===== src/rtl/step_dir_pkg.sv =====
// Shared constants and qualifier state encoding for the step/dir decoder.
package step_dir_pkg;
  localparam int POS_W_DEF = 16;
  localparam int PER_W_DEF = 16;
  localparam int FILT_DEF  = 3;

  typedef enum logic [1:0] {ST_LOW, ST_QUAL, ST_HIGH} qual_state_e;
endpackage


===== src/rtl/sync_2ff.sv =====
// Two-flop synchronizer for asynchronous level inputs.
module sync_2ff (
  input  logic clk,
  input  logic rst_n,
  input  logic d,
  output logic q
);
  logic meta;

  always_ff @(posedge clk or negedge rst_n) begin
    if (!rst_n) begin
      meta <= 1'b0;
      q    <= 1'b0;
    end else begin
      meta <= d;
      q    <= meta;
    end
  end
endmodule


===== src/rtl/step_dir_decoder.sv =====
// Step/direction decoder: glitch-filtered step qualification, wrapping position
// counter, saturating step-period measurement and snapshot registers.
module step_dir_decoder
  import step_dir_pkg::*;
#(
  parameter int POS_W = POS_W_DEF,
  parameter int PER_W = PER_W_DEF,
  parameter int FILT  = FILT_DEF
) (
  input  logic             clk,
  input  logic             rst_n,
  input  logic             step_in,
  input  logic             dir_in,
  input  logic             clr,
  input  logic             snap,
  output logic [POS_W-1:0] pos,
  output logic [PER_W-1:0] period,
  output logic             snap_valid,
  output logic             step_evt,
  output logic             stall
);
  localparam logic [3:0]       FILT_L  = 4'(FILT);
  localparam logic [POS_W-1:0] POS_ONE = POS_W'(1);
  localparam logic [PER_W-1:0] PER_ONE = PER_W'(1);
  localparam logic [PER_W-1:0] PER_MAX = '1;

  logic step_s, dir_s;

  sync_2ff u_sync_step (.clk(clk), .rst_n(rst_n), .d(step_in), .q(step_s));
  sync_2ff u_sync_dir  (.clk(clk), .rst_n(rst_n), .d(dir_in),  .q(dir_s));

  qual_state_e state;
  logic [3:0]  filt_cnt;

  always_ff @(posedge clk or negedge rst_n) begin
    if (!rst_n) begin
      state    <= ST_LOW;
      filt_cnt <= 4'd0;
      step_evt <= 1'b0;
    end else begin
      step_evt <= 1'b0;
      case (state)
        ST_LOW: if (step_s) begin
          filt_cnt <= 4'd1;
          if (FILT_L == 4'd1) begin
            state    <= ST_HIGH;
            step_evt <= 1'b1;
          end else begin
            state <= ST_QUAL;
          end
        end
        ST_QUAL: if (!step_s) begin
          state <= ST_LOW;
        end else begin
          filt_cnt <= filt_cnt + 4'd1;
          if (filt_cnt + 4'd1 == FILT_L) begin
            state    <= ST_HIGH;
            step_evt <= 1'b1;
          end
        end
        ST_HIGH: if (!step_s) state <= ST_LOW;
        default: state <= ST_LOW;
      endcase
    end
  end

  logic [POS_W-1:0] pos_q, pos_nxt;
  logic [PER_W-1:0] per_cnt, per_cnt_nxt, per_reg, per_reg_nxt;

  // Next-state values feed both the live registers and the snapshot, so a
  // snap coinciding with step_evt or clr captures the updated result.
  always_comb begin
    pos_nxt = clr ? '0 : pos_q;
    if (step_evt) pos_nxt = dir_s ? pos_nxt - POS_ONE : pos_nxt + POS_ONE;
    per_reg_nxt = step_evt ? per_cnt : per_reg;
    if (step_evt)                per_cnt_nxt = PER_ONE;
    else if (per_cnt == PER_MAX) per_cnt_nxt = per_cnt;
    else                         per_cnt_nxt = per_cnt + PER_ONE;
  end

  always_ff @(posedge clk or negedge rst_n) begin
    if (!rst_n) begin
      pos_q      <= '0;
      per_cnt    <= PER_MAX;
      per_reg    <= '0;
      pos        <= '0;
      period     <= '0;
      snap_valid <= 1'b0;
    end else begin
      pos_q      <= pos_nxt;
      per_cnt    <= per_cnt_nxt;
      per_reg    <= per_reg_nxt;
      snap_valid <= snap;
      if (snap) begin
        pos    <= pos_nxt;
        period <= per_reg_nxt;
      end
    end
  end

  assign stall = (per_cnt == PER_MAX);
endmodule


===== config.mk =====
export PLATFORM = ihp-sg13g2
export DESIGN_NAME = step_dir_decoder
export DESIGN_NICKNAME = d
export VERILOG_FILES = /design/src/rtl/step_dir_pkg.sv /design/src/rtl/sync_2ff.sv /design/src/rtl/step_dir_decoder.sv
export SDC_FILE = /design/constraint.sdc
export NUM_CORES = 1
export LEC_CHECK = 0
export ABC_AREA = 1
export BUFFER_PORTS_ARGS = -buffer_cell sg13g2_buf_1
export CELL_PAD_IN_SITES_DETAIL_PLACEMENT = 1
export CELL_PAD_IN_SITES_GLOBAL_PLACEMENT = 1
export CORE_AREA = 18 18 162 165
export DETAILED_ROUTE_END_ITERATION = 6
export DIE_AREA = 0 0 180 183
export GPL_ROUTABILITY_DRIVEN = 1
export PLACE_DENSITY_LB_ADDON = 0.08
export SKIP_CTS_REPAIR_TIMING = 1
export SYNTH_ARGS = -nofsm -noshare
export SYNTH_HDL_FRONTEND = slang
export SYNTH_SLANG_ARGS = --single-unit

===== constraint.sdc =====
create_clock -name clk -period 2.2 [get_ports clk]
set_clock_uncertainty 0.1 [all_clocks]
set_input_delay 0.22 -clock clk [delete_from_list [all_inputs] [get_ports clk]]
set_output_delay 0.22 -clock clk [all_outputs]
set_load 0.1 [all_outputs]

==> results of run 1 <==
cells by family after synthesis:
| kind of cell | synth area share |
|---|---|
| compound gates | 0.09278 |
| xor+xnor | 0.04808 |
| buf+inv | 0.04423 |
| flops | 0.5971 |
| mux | 0.07212 |
| simple gates | 0.1457 |
metal layers:
metal | up-vias | track usage | share of wire
Metal5 | - | 0 | 0
Metal4 | 0 | 0 | 0.0051
Metal3 | 14 | 0.08216 | 0.41
Metal2 | 1405 | 0.1485 | 0.58
Metal1 | 1687 | - | -
per-stage QoR:
step | utilization | worst slack (ns) | hold WS, ns | cell area, um^2
3_3_place_gp | 0.3958 | 0.01947 | 0.08555 | 8159
3_5_place_dp | 0.3958 | -0.06292 | 0.08504 | 8159
6_report | 0.4465 | -0.3230 | 0.09257 | 9204
2_1_floorplan | - | 0.1975 | 0.08358 | 7548
5_1_grt | 0.4465 | -0.5726 | 0.06231 | 9204
4_1_cts | 0.4332 | -0.3619 | -0.1149 | 8930
layout make-up:
| cell class | count | area share |
|---|---|---|
| clock inverters | 4 | 0.002365 |
| multi-input cells | 266 | 0.2941 |
| inverters | 28 | 0.01932 |
| flip-flops and latches | 92 | 0.4900 |
| repair buffers | 134 | 0.1128 |
| clock buffers | 17 | 0.08141 |
power by group through the flow:
stage / combinational, W / clock (W) / sequential (W)
finish: 0.00152 / 0.00160 / 0.00327
global route: 0.00164 / 0.00171 / 0.00332
CTS: 0.00151 / 0.00164 / 0.00327
detailed placement: 0.00151 / 0 / 0.00329
global placement: 0.00149 / 0 / 0.00328
floorplan: 0.000507 / 0 / 0.00395
path summary, 6_finish.rpt:
| check | start | end | slack, ns | depth (start not counted) |
|---|---|---|---|---|
| setup / recovery | per_cnt[1]$_DFFE_PN1P_ | stall | -0.32 | 30 |
| max in group asynchronous | rst_n | pos[4]$_DFFE_PN0P_ | 1.35 | 3 |
| hold / removal | u_sync_dir.meta$_DFF_PN0_ | u_sync_dir.q$_DFF_PN0_ | 0.09 | 0 |
| min in group asynchronous | rst_n | filt_cnt[0]$_DFFE_PN0P_ | 0.10 | 1 |
| setup reg to reg | per_cnt[1]$_DFFE_PN1P_ | per_cnt[6]$_DFFE_PN1P_ | -0.04 | 32 |
| hold reg to reg | u_sync_dir.meta$_DFF_PN0_ | u_sync_dir.q$_DFF_PN0_ | 0.09 | 0 |
worst max-delay path: cells and delay by family, from the launching register on:
family	cells	cell delay, ns
DFF	1	0.19
buffers and inverters	15	0.73
and+or+nand+nor	15	0.96
placed cells by master (no fill, tap or decap), types with 17 or more instances in the layout:
cell,instances
o21ai_1,18
a21oi_1,58
xnor2_1,23
nor2_1,46
inv_1,18
nand2_1,40
nand3_1,17
dfrbpq_1,90
buf_1,126
mux2_1,30
==> impl_metrics.yaml, run 1 <==
global_route:
  antenna_found_initial: 0
  grt_use_total: 0.05554
  grt_overflow: 0
  grt_max_degree: 17
  grt_pass1_wl_um: 20890
  first_global_vias: 3295
detailed_routing:
  wl_um: 12960
  drt_iter0_drc: 126
  metal2Wirelength_um: 7560
  num_vias: 3106
  wl_per_cell_um: 23.95
  ant_nets: 0
  wl_metal3_um: 5328
  viasPerCell: 5.741
  dr.pass1.iters: 4
  dr_wl_metal4_um: 66
  drc: 0
synthesis:
  avgSynthCellArea_um2: 18.64
  synthesis.area_um2: 7548
  yosysSeqAreaShare: 0.5971
  synth_common_cells: "dfrbpq_1, a21oi_1, nor2_1"
  ys_warn_count: 1
  synth.most_common_cell: "dfrbpq_1"
  netlist_top_cells_area: "dfrbpq_1, mux2_1, a21oi_1, nor2_1, xnor2_1"
  syn-num-nets: 411
  yosysTopAreaCellShare: 0.5971
  netlist-cell-type-count: 23
  synth_ff_type: "dfrbpq_1"
  syn_inst: 405
  yosys_register_bits: 92
  yosysTopAreaCell: "dfrbpq_1"
power_and_ir_drop:
  combPwrFrac: 0.238
  leakage_nw: 726.1
  clockPowerShare: 0.251
  intPower_w: 0.004557
  finalPower_w: 0.006389
  power_density_nw_per_um2: 694.1
  p_sw_frac: 0.2866
  vdd_drop_max_v: 0.007761
  seqPwrFrac: 0.511
  switchingPower_w: 0.001831
critical_path:
  startpoint_type: "register"
  cp_data_required_time_ns: 1.88
  crit_path_frequent_cell: "nor2_2"
  critPathArrivalTime_ns: 2.20
  critPathKind: "register to primary output"
  endpoint_kind: "primary output"
  crit_slowest_cell: "dfrbpq_2"
  worst-path-max-fanout: 4
  max_stage_delay_ns: 0.19
place:
  io_buffers: 40
  post-dp-hpwl_um: 9573
  gp_congestion: 0.4589
  place_inst: 489
clocking:
  cts_tree: "done"
  clkSlewWorstSetupHoldPaths_ns: 0.03
  htreeDepth: 4
  clock_sinks: 92
  root_buffer: "buf_8"
  clock_latency_ns: 0.30
  numCtsBuffers: 17
  clock_path_buffers: 2
floorplanning:
  nWellTaps: 0
  ios: 41
  start_util: 0.3661
  dieArea_um2: 32940
  die_x_um: 180
  core_area_um2: 20620
  die_y_um: 183
  rows: 38
final_layout:
  n_antenna_cell: 0
  fillers: 1373
  layout-drive-gt1-share: 0.09797
  regArea_um2: 4511
  final_cells: 541
  syn2layout_area_growth_pct: 21.95
  nets: 545
  multi_input_area_um2: 2707
sta:
  rsz0062_at_grt: "true"
  setup_violations: 14
  layout_min_cycle_time_ns: 2.523
  slew_headroom: 0.8283
  fin_ws_ns: -0.3230
  final_max_slew_viol_count: 0
  max_freq_ghz: 0.3964
  period_share: 1.147
  tightest_slew_ns: 0.4306
  tns_ns: -0.6687
  finalHoldViolCount: 0
  drv_fanout: 1
run_status:
  status: "complete, but fails checks"
  violations: "fanout limit, setup timing"
worst_hold_path:
  hold_path_class: "register to register"
job:
  max_cap_violations: 0
Note: power is estimated with default switching activity, not from simulation.
==> run 2, diff against run 1 <==
--- a/config.mk
+++ b/config.mk
@@ -5,13 +5,12 @@
 export SDC_FILE = /design/constraint.sdc
 export NUM_CORES = 1
 export LEC_CHECK = 0
-export ABC_AREA = 1
 export BUFFER_PORTS_ARGS = -buffer_cell sg13g2_buf_1
 export CELL_PAD_IN_SITES_DETAIL_PLACEMENT = 1
 export CELL_PAD_IN_SITES_GLOBAL_PLACEMENT = 1
-export CORE_AREA = 18 18 162 165
+export CORE_AREA = 18 18 173 176
 export DETAILED_ROUTE_END_ITERATION = 6
-export DIE_AREA = 0 0 180 183
+export DIE_AREA = 0 0 191 194
 export GPL_ROUTABILITY_DRIVEN = 1
 export PLACE_DENSITY_LB_ADDON = 0.08
 export SKIP_CTS_REPAIR_TIMING = 1
==> run 2 against run 1 <==
Net effect: highest routed layer unchanged; largest power group unchanged; synthesized area up 15%; utilization decreased by 4.3 points; sequential power fell by 3%; worst hold slack better by 0.00067 ns; fmax is 37% higher; the flow finishes with violations (fanout limit); routed wire length grew 29%; critical endpoint unchanged; total power fell by 3.7%; via count grew 18%; non-clock buffer count is 49 lower; setup slack better by 0.68 ns; critical path depth shrank 26; register-to-register slack improved by 0.70 ns.
==> impl_metrics.yaml, run 2 <==
final_layout:
  final_cell_mix: "dfrbpq_1, buf_1, nand2_1, o21ai_1, mux2_1"
  regArea_um2: 4507
  design_area_um2: 9665
  multi_input_area_um2: 3663
  nets: 558
  final_cells: 554
  fillers: 1623
  syn2layout_area_growth_pct: 10.89
  final_util: 0.4035
  layout-drive-gt1-share: 0.04693
  final_common_cell: "dfrbpq_1"
  n_antenna_cell: 0
synthesis:
  yosysTopAreaCellShare: 0.5171
  netlist-cell-type-count: 37
  synth_ff_type: "dfrbpq_1"
  yosysSeqAreaShare: 0.5171
  synth.most_common_cell: "dfrbpq_1"
  yosys_register_bits: 92
  netlist_top_cells_area: "dfrbpq_1, mux2_1, nand2_1, o21ai_1, buf_8"
  syn_inst: 479
  yosysTopAreaCell: "dfrbpq_1"
  ys_warn_count: 1
  avgSynthCellArea_um2: 18.20
  synthesis.area_um2: 8716
  syn-num-nets: 485
  synth_common_cells: "dfrbpq_1, nand2_1, o21ai_1"
floorplanning:
  ios: 41
  die_x_um: 191
  dieArea_um2: 37050
  core_area_um2: 23950
  rows: 41
  die_y_um: 194
  nWellTaps: 0
  start_util: 0.3639
power_and_ir_drop:
  vdd_drop_max_v: 0.005309
  power_density_nw_per_um2: 636.7
  leakage_nw: 905.0
detailed_routing:
  num_vias: 3667
  wl_per_cell_um: 30.21
  metal2Wirelength_um: 9020
  ant_nets: 0
  viasPerCell: 6.619
  wl_um: 16740
  wl_metal3_um: 7563
  drt_iter0_drc: 139
  dr_wl_metal4_um: 154
  drc: 0
  dr.pass1.iters: 4
sta:
  setup_violations: 0
  tightest_slew_ns: 0.4387
  final_max_slew_viol_count: 0
  max_freq_ghz: 0.5427
  tns_ns: 0
  rsz0062_at_grt: "false"
  drv_fanout: 1
  layout_min_cycle_time_ns: 1.843
  period_share: 0.8375
  finalHoldViolCount: 0
  slew_headroom: 0.8250
global_route:
  grt_use_total: 0.06395
  first_global_vias: 4049
  antenna_found_initial: 0
  grt_overflow: 0
  grt_max_degree: 17
  grt_pass1_wl_um: 26880
clocking:
  clkSlewWorstSetupHoldPaths_ns: 0.03
  clock_latency_ns: 0.30
  clock_path_buffers: 2
  numCtsBuffers: 17
  clock_sinks: 92
  cts_tree: "done"
  root_buffer: "buf_8"
  htreeDepth: 4
place:
  gp_congestion: 0.4784
  io_buffers: 40
  placed_cell_area_um2: 8862
  place_inst: 531
  post-dp-hpwl_um: 12700
critical_path:
  critPathKind: "register to primary output"
  critPathArrivalTime_ns: 1.52
  cp_data_required_time_ns: 1.88
  startpoint_type: "register"
  worst-path-max-fanout: 4
  endpoint_kind: "primary output"
run_status:
  violations: "fanout limit"
  status: "complete, but fails checks"
worst_hold_path:
  hold_path_class: "register to register"
job:
  max_cap_violations: 0
==> run 2: area by class of cell <==
cell class              count  share of cell area
clock buffers              17             0.07753
multi-input cells         340              0.3790
repair buffers             85             0.06589
clock inverters             4            0.002253
inverters                  16            0.009011
flip-flops and latches     92              0.4663
==> run 2: power by group <==
part | total [W] | switching (W) | internal [W]
combinational | 0.00138 | 0.000973 | 0.000403
sequential | 0.00316 | 0.000206 | 0.00296
clock | 0.00161 | 0.000519 | 0.00109
total | 0.00615 | 0.00170 | 0.00446
==> run 2: path summary, 6_finish.rpt <==
kind                                            from                endpoint  slack [ns]  cells past startpoint
setup / recovery              per_cnt[8]$_DFFE_PN1P_                   stall        0.36                      4
hold / removal             u_sync_dir.meta$_DFF_PN0_  u_sync_dir.q$_DFF_PN0_        0.09                      0
setup reg to reg                  pos_q[4]$_DFF_PN0_     pos_q[11]$_DFF_PN0_        0.66                      7
hold reg to reg            u_sync_dir.meta$_DFF_PN0_  u_sync_dir.q$_DFF_PN0_        0.09                      0
max in group asynchronous                      rst_n  per_cnt[7]$_DFFE_PN1P_        1.38                      3
min in group asynchronous                      rst_n      pos_q[5]$_DFF_PN0_        0.29                      2
==> run 2: cell families after synthesis <==
family                 count (synthesis)  synth area share
AND/OR/NAND/NOR                      208            0.2244
flip-flops                            92            0.5171
AO/OA/AOI/OAI                         78           0.08989
buffers and inverters                 47           0.06266
multiplexers                          38           0.07931
XOR/XNOR                              16           0.02665
==> run 2: critical path, stage by stage, from the launching register on <==
cell and delay, ns:
dfrbpq_1 0.21, nor4_1 0.27, and4_1 0.23, and2_1 0.14
buf_1 0.37
==> run 2: layer usage <==
layer	part of all wire	vias to the layer above	GRT usage
Metal1	-	1893	-
Metal2	0.54	1750	0.1591
Metal3	0.45	24	0.1024
Metal4	0.0092	0	0.001106
Metal5	0	-	0
==> run 2: stage by stage <==
step	total power (W)	hold WS [ns]	worst slack, ns
floorplan	0.004294	0.08358	0.7196
global placement	0.004558	0.08765	0.6131
detailed placement	0.004577	0.08771	0.6008
CTS	0.006223	-0.1175	0.3165
global route	0.006419	0.09573	0.2107
finish	0.006154	0.09324	0.3575
==> run 3, diff against run 2 <==
==> constraint.sdc (replaced) <==
create_clock -name clk -period 1.77 [get_ports clk]
set_clock_uncertainty 0.1 [all_clocks]
set_input_delay 0.177 -clock clk [delete_from_list [all_inputs] [get_ports clk]]
set_output_delay 0.177 -clock clk [all_outputs]
set_load 0.1 [all_outputs]
==> run 3 against run 2 <==
Net effect: via count down 1.1%; sequential share of layout area is 0.34 points lower; global-route usage rose by 0.13 points; sequential power rose by 25%; final area increased by 0.73%; highest routed layer unchanged; the flow still finishes with violations (fanout limit); critical path type unchanged.
==> impl_metrics.yaml, run 3 (synthesis results as in run 2) <==
floorplanning:
  nWellTaps: 0
  core_area_um2: 23950
  die_y_um: 194
  dieArea_um2: 37050
  ios: 41
  rows: 41
  die_x_um: 191
  start_util: 0.3639
critical_path:
  critPathArrivalTime_ns: 1.35
  crit_slowest_cell: "nor4_1"
  worst-path-buf-inv: 1
  critPathKind: "register to primary output"
  rrSetupSlack_ns: 0.22
  crit_chain: "nor4_1, and4_1, and2_1, buf_4"
  ff2ff_path_depth: 7
  endpoint_kind: "primary output"
  r2r_end: "pos_q[7]$_DFF_PN0_"
  critical_path.top_delay_family: "simple AND/OR/NAND/NOR gates"
  cp_data_required_time_ns: 1.49
  worst-path-max-fanout: 4
  max_stage_delay_ns: 0.26
  startpoint_type: "register"
  worstReg2RegStart: "u_sync_dir.q$_DFF_PN0_"
final_layout:
  syn2layout_area_growth_pct: 11.70
  regArea_um2: 4507
  layout-drive-gt1-share: 0.06272
  final_util: 0.4065
  multi_input_area_um2: 3663
  fillers: 1631
  final_common_cell: "dfrbpq_1"
  nets: 562
  final_cell_mix: "dfrbpq_1, buf_1, nand2_1, o21ai_1, mux2_1"
  n_antenna_cell: 0
clocking:
  numCtsBuffers: 17
  cts_tree: "done"
  root_buffer: "buf_8"
  clock_path_buffers: 2
  htreeDepth: 4
  clock_latency_ns: 0.30
  clock_sinks: 92
  clkSlewWorstSetupHoldPaths_ns: 0.03
place:
  gp_congestion: 0.4823
  post-dp-hpwl_um: 12730
  io_buffers: 40
sta:
  tightest_slew_ns: 0.4396
  max_freq_ghz: 0.6133
  layout_min_cycle_time_ns: 1.630
  final_max_slew_viol_count: 0
  tns_ns: 0
  period_share: 0.9211
  drv_fanout: 1
  slew_headroom: 0.8247
  finalHoldViolCount: 0
  setup_violations: 0
  rsz0062_at_grt: "false"
power_and_ir_drop:
  seqPwrFrac: 0.514
  switchingPower_w: 0.002116
  power_density_nw_per_um2: 786.9
  intPower_w: 0.005544
  clockPowerShare: 0.261
  leakage_nw: 898.2
  p_sw_frac: 0.2762
  combPwrFrac: 0.224
  vdd_drop_max_v: 0.007999
run_status:
  violations: "fanout limit"
  status: "complete, but fails checks"
global_route:
  grt_use_metal4: 0
  grt_max_degree: 17
  grt_use_total: 0.06520
  metal3_usage: 0.1017
  grt_pass1_wl_um: 27380
  top_usage_layer: "Metal2"
  first_global_vias: 4074
  antenna_found_initial: 0
  grtUsagemetal2: 0.1670
  grt_overflow: 0
worst_hold_path:
  hold_path_class: "input pin to register"
  hp-start: "snap"
  holdPathEnd: "snap_valid$_DFF_PN0_"
  holdPathStages: 2
detailed_routing:
  viasPerCell: 6.498
  wl_um: 16640
  num_vias: 3626
  dr.pass1.iters: 4
  wl_per_cell_um: 29.82
  ant_nets: 0
  drc: 0
  drt_iter0_drc: 140
job:
  max_cap_violations: 0
run 3: changes by cell type in the layout (fill, tap and decap cells not counted):
cell / previous run / this run
buf_4: 0 / 2
buf_2: 1 / 7
buf_8: 1 / 2
buf_1: 82 / 77
run 3: final cells by class:
type / count / area share
sequential: 92 / 0.4629
timing repair buffer: 89 / 0.07268
clock buffer: 17 / 0.07697
clock inverter: 4 / 0.002236
multi-input combinational: 340 / 0.3763
inverter: 16 / 0.008945
run 3: worst max-delay path by stage:
stage,slack (ns),start,to,cells past startpoint
2_1_floorplan,0.29,step_evt$_DFF_PN0_,pos[12]$_DFFE_PN0P_,6
3_3_place_gp,0.29,pos_q[1]$_DFF_PN0_,pos_q[7]$_DFF_PN0_,7
3_5_place_dp,0.21,u_sync_dir.q$_DFF_PN0_,pos_q[7]$_DFF_PN0_,7
4_1_cts,0.08,per_cnt[8]$_DFFE_PN1P_,stall,4
5_1_grt,0.02,per_cnt[8]$_DFFE_PN1P_,stall,4
6_report,0.14,per_cnt[8]$_DFFE_PN1P_,stall,4
run 3: power groups by stage:
stage	Clock [W]	Sequential, W	Combinational, W
global route	0.00213	0.00401	0.00186
detailed placement	0	0.00397	0.00173
floorplan	0	0.00459	0.000748
global placement	0	0.00396	0.00172
finish	0.00200	0.00394	0.00172
CTS	0.00205	0.00395	0.00174
run 3: per-stage QoR:
stage / power (W) / setup WS [ns] / hold WS [ns] / cell area [um^2] / cells
after floorplan: 0.005337 / 0.2896 / 0.08358 / 8716 / 479
after global placement: 0.005680 / 0.2859 / 0.08458 / 8927 / 535
after detailed placement: 0.005705 / 0.2097 / 0.08477 / 8927 / 535
after CTS: 0.007739 / 0.07591 / -0.1658 / 9698 / 556
after global routing: 0.007994 / 0.02039 / 0.04790 / 9736 / 558
final: 0.007661 / 0.1396 / 0.05839 / 9736 / 558
run 3: routing by layer:
metal	part of all wire	routed length [um]
Metal4	0.014	238
Metal2	0.54	9043
Metal3	0.44	7355
Metal5	0	0
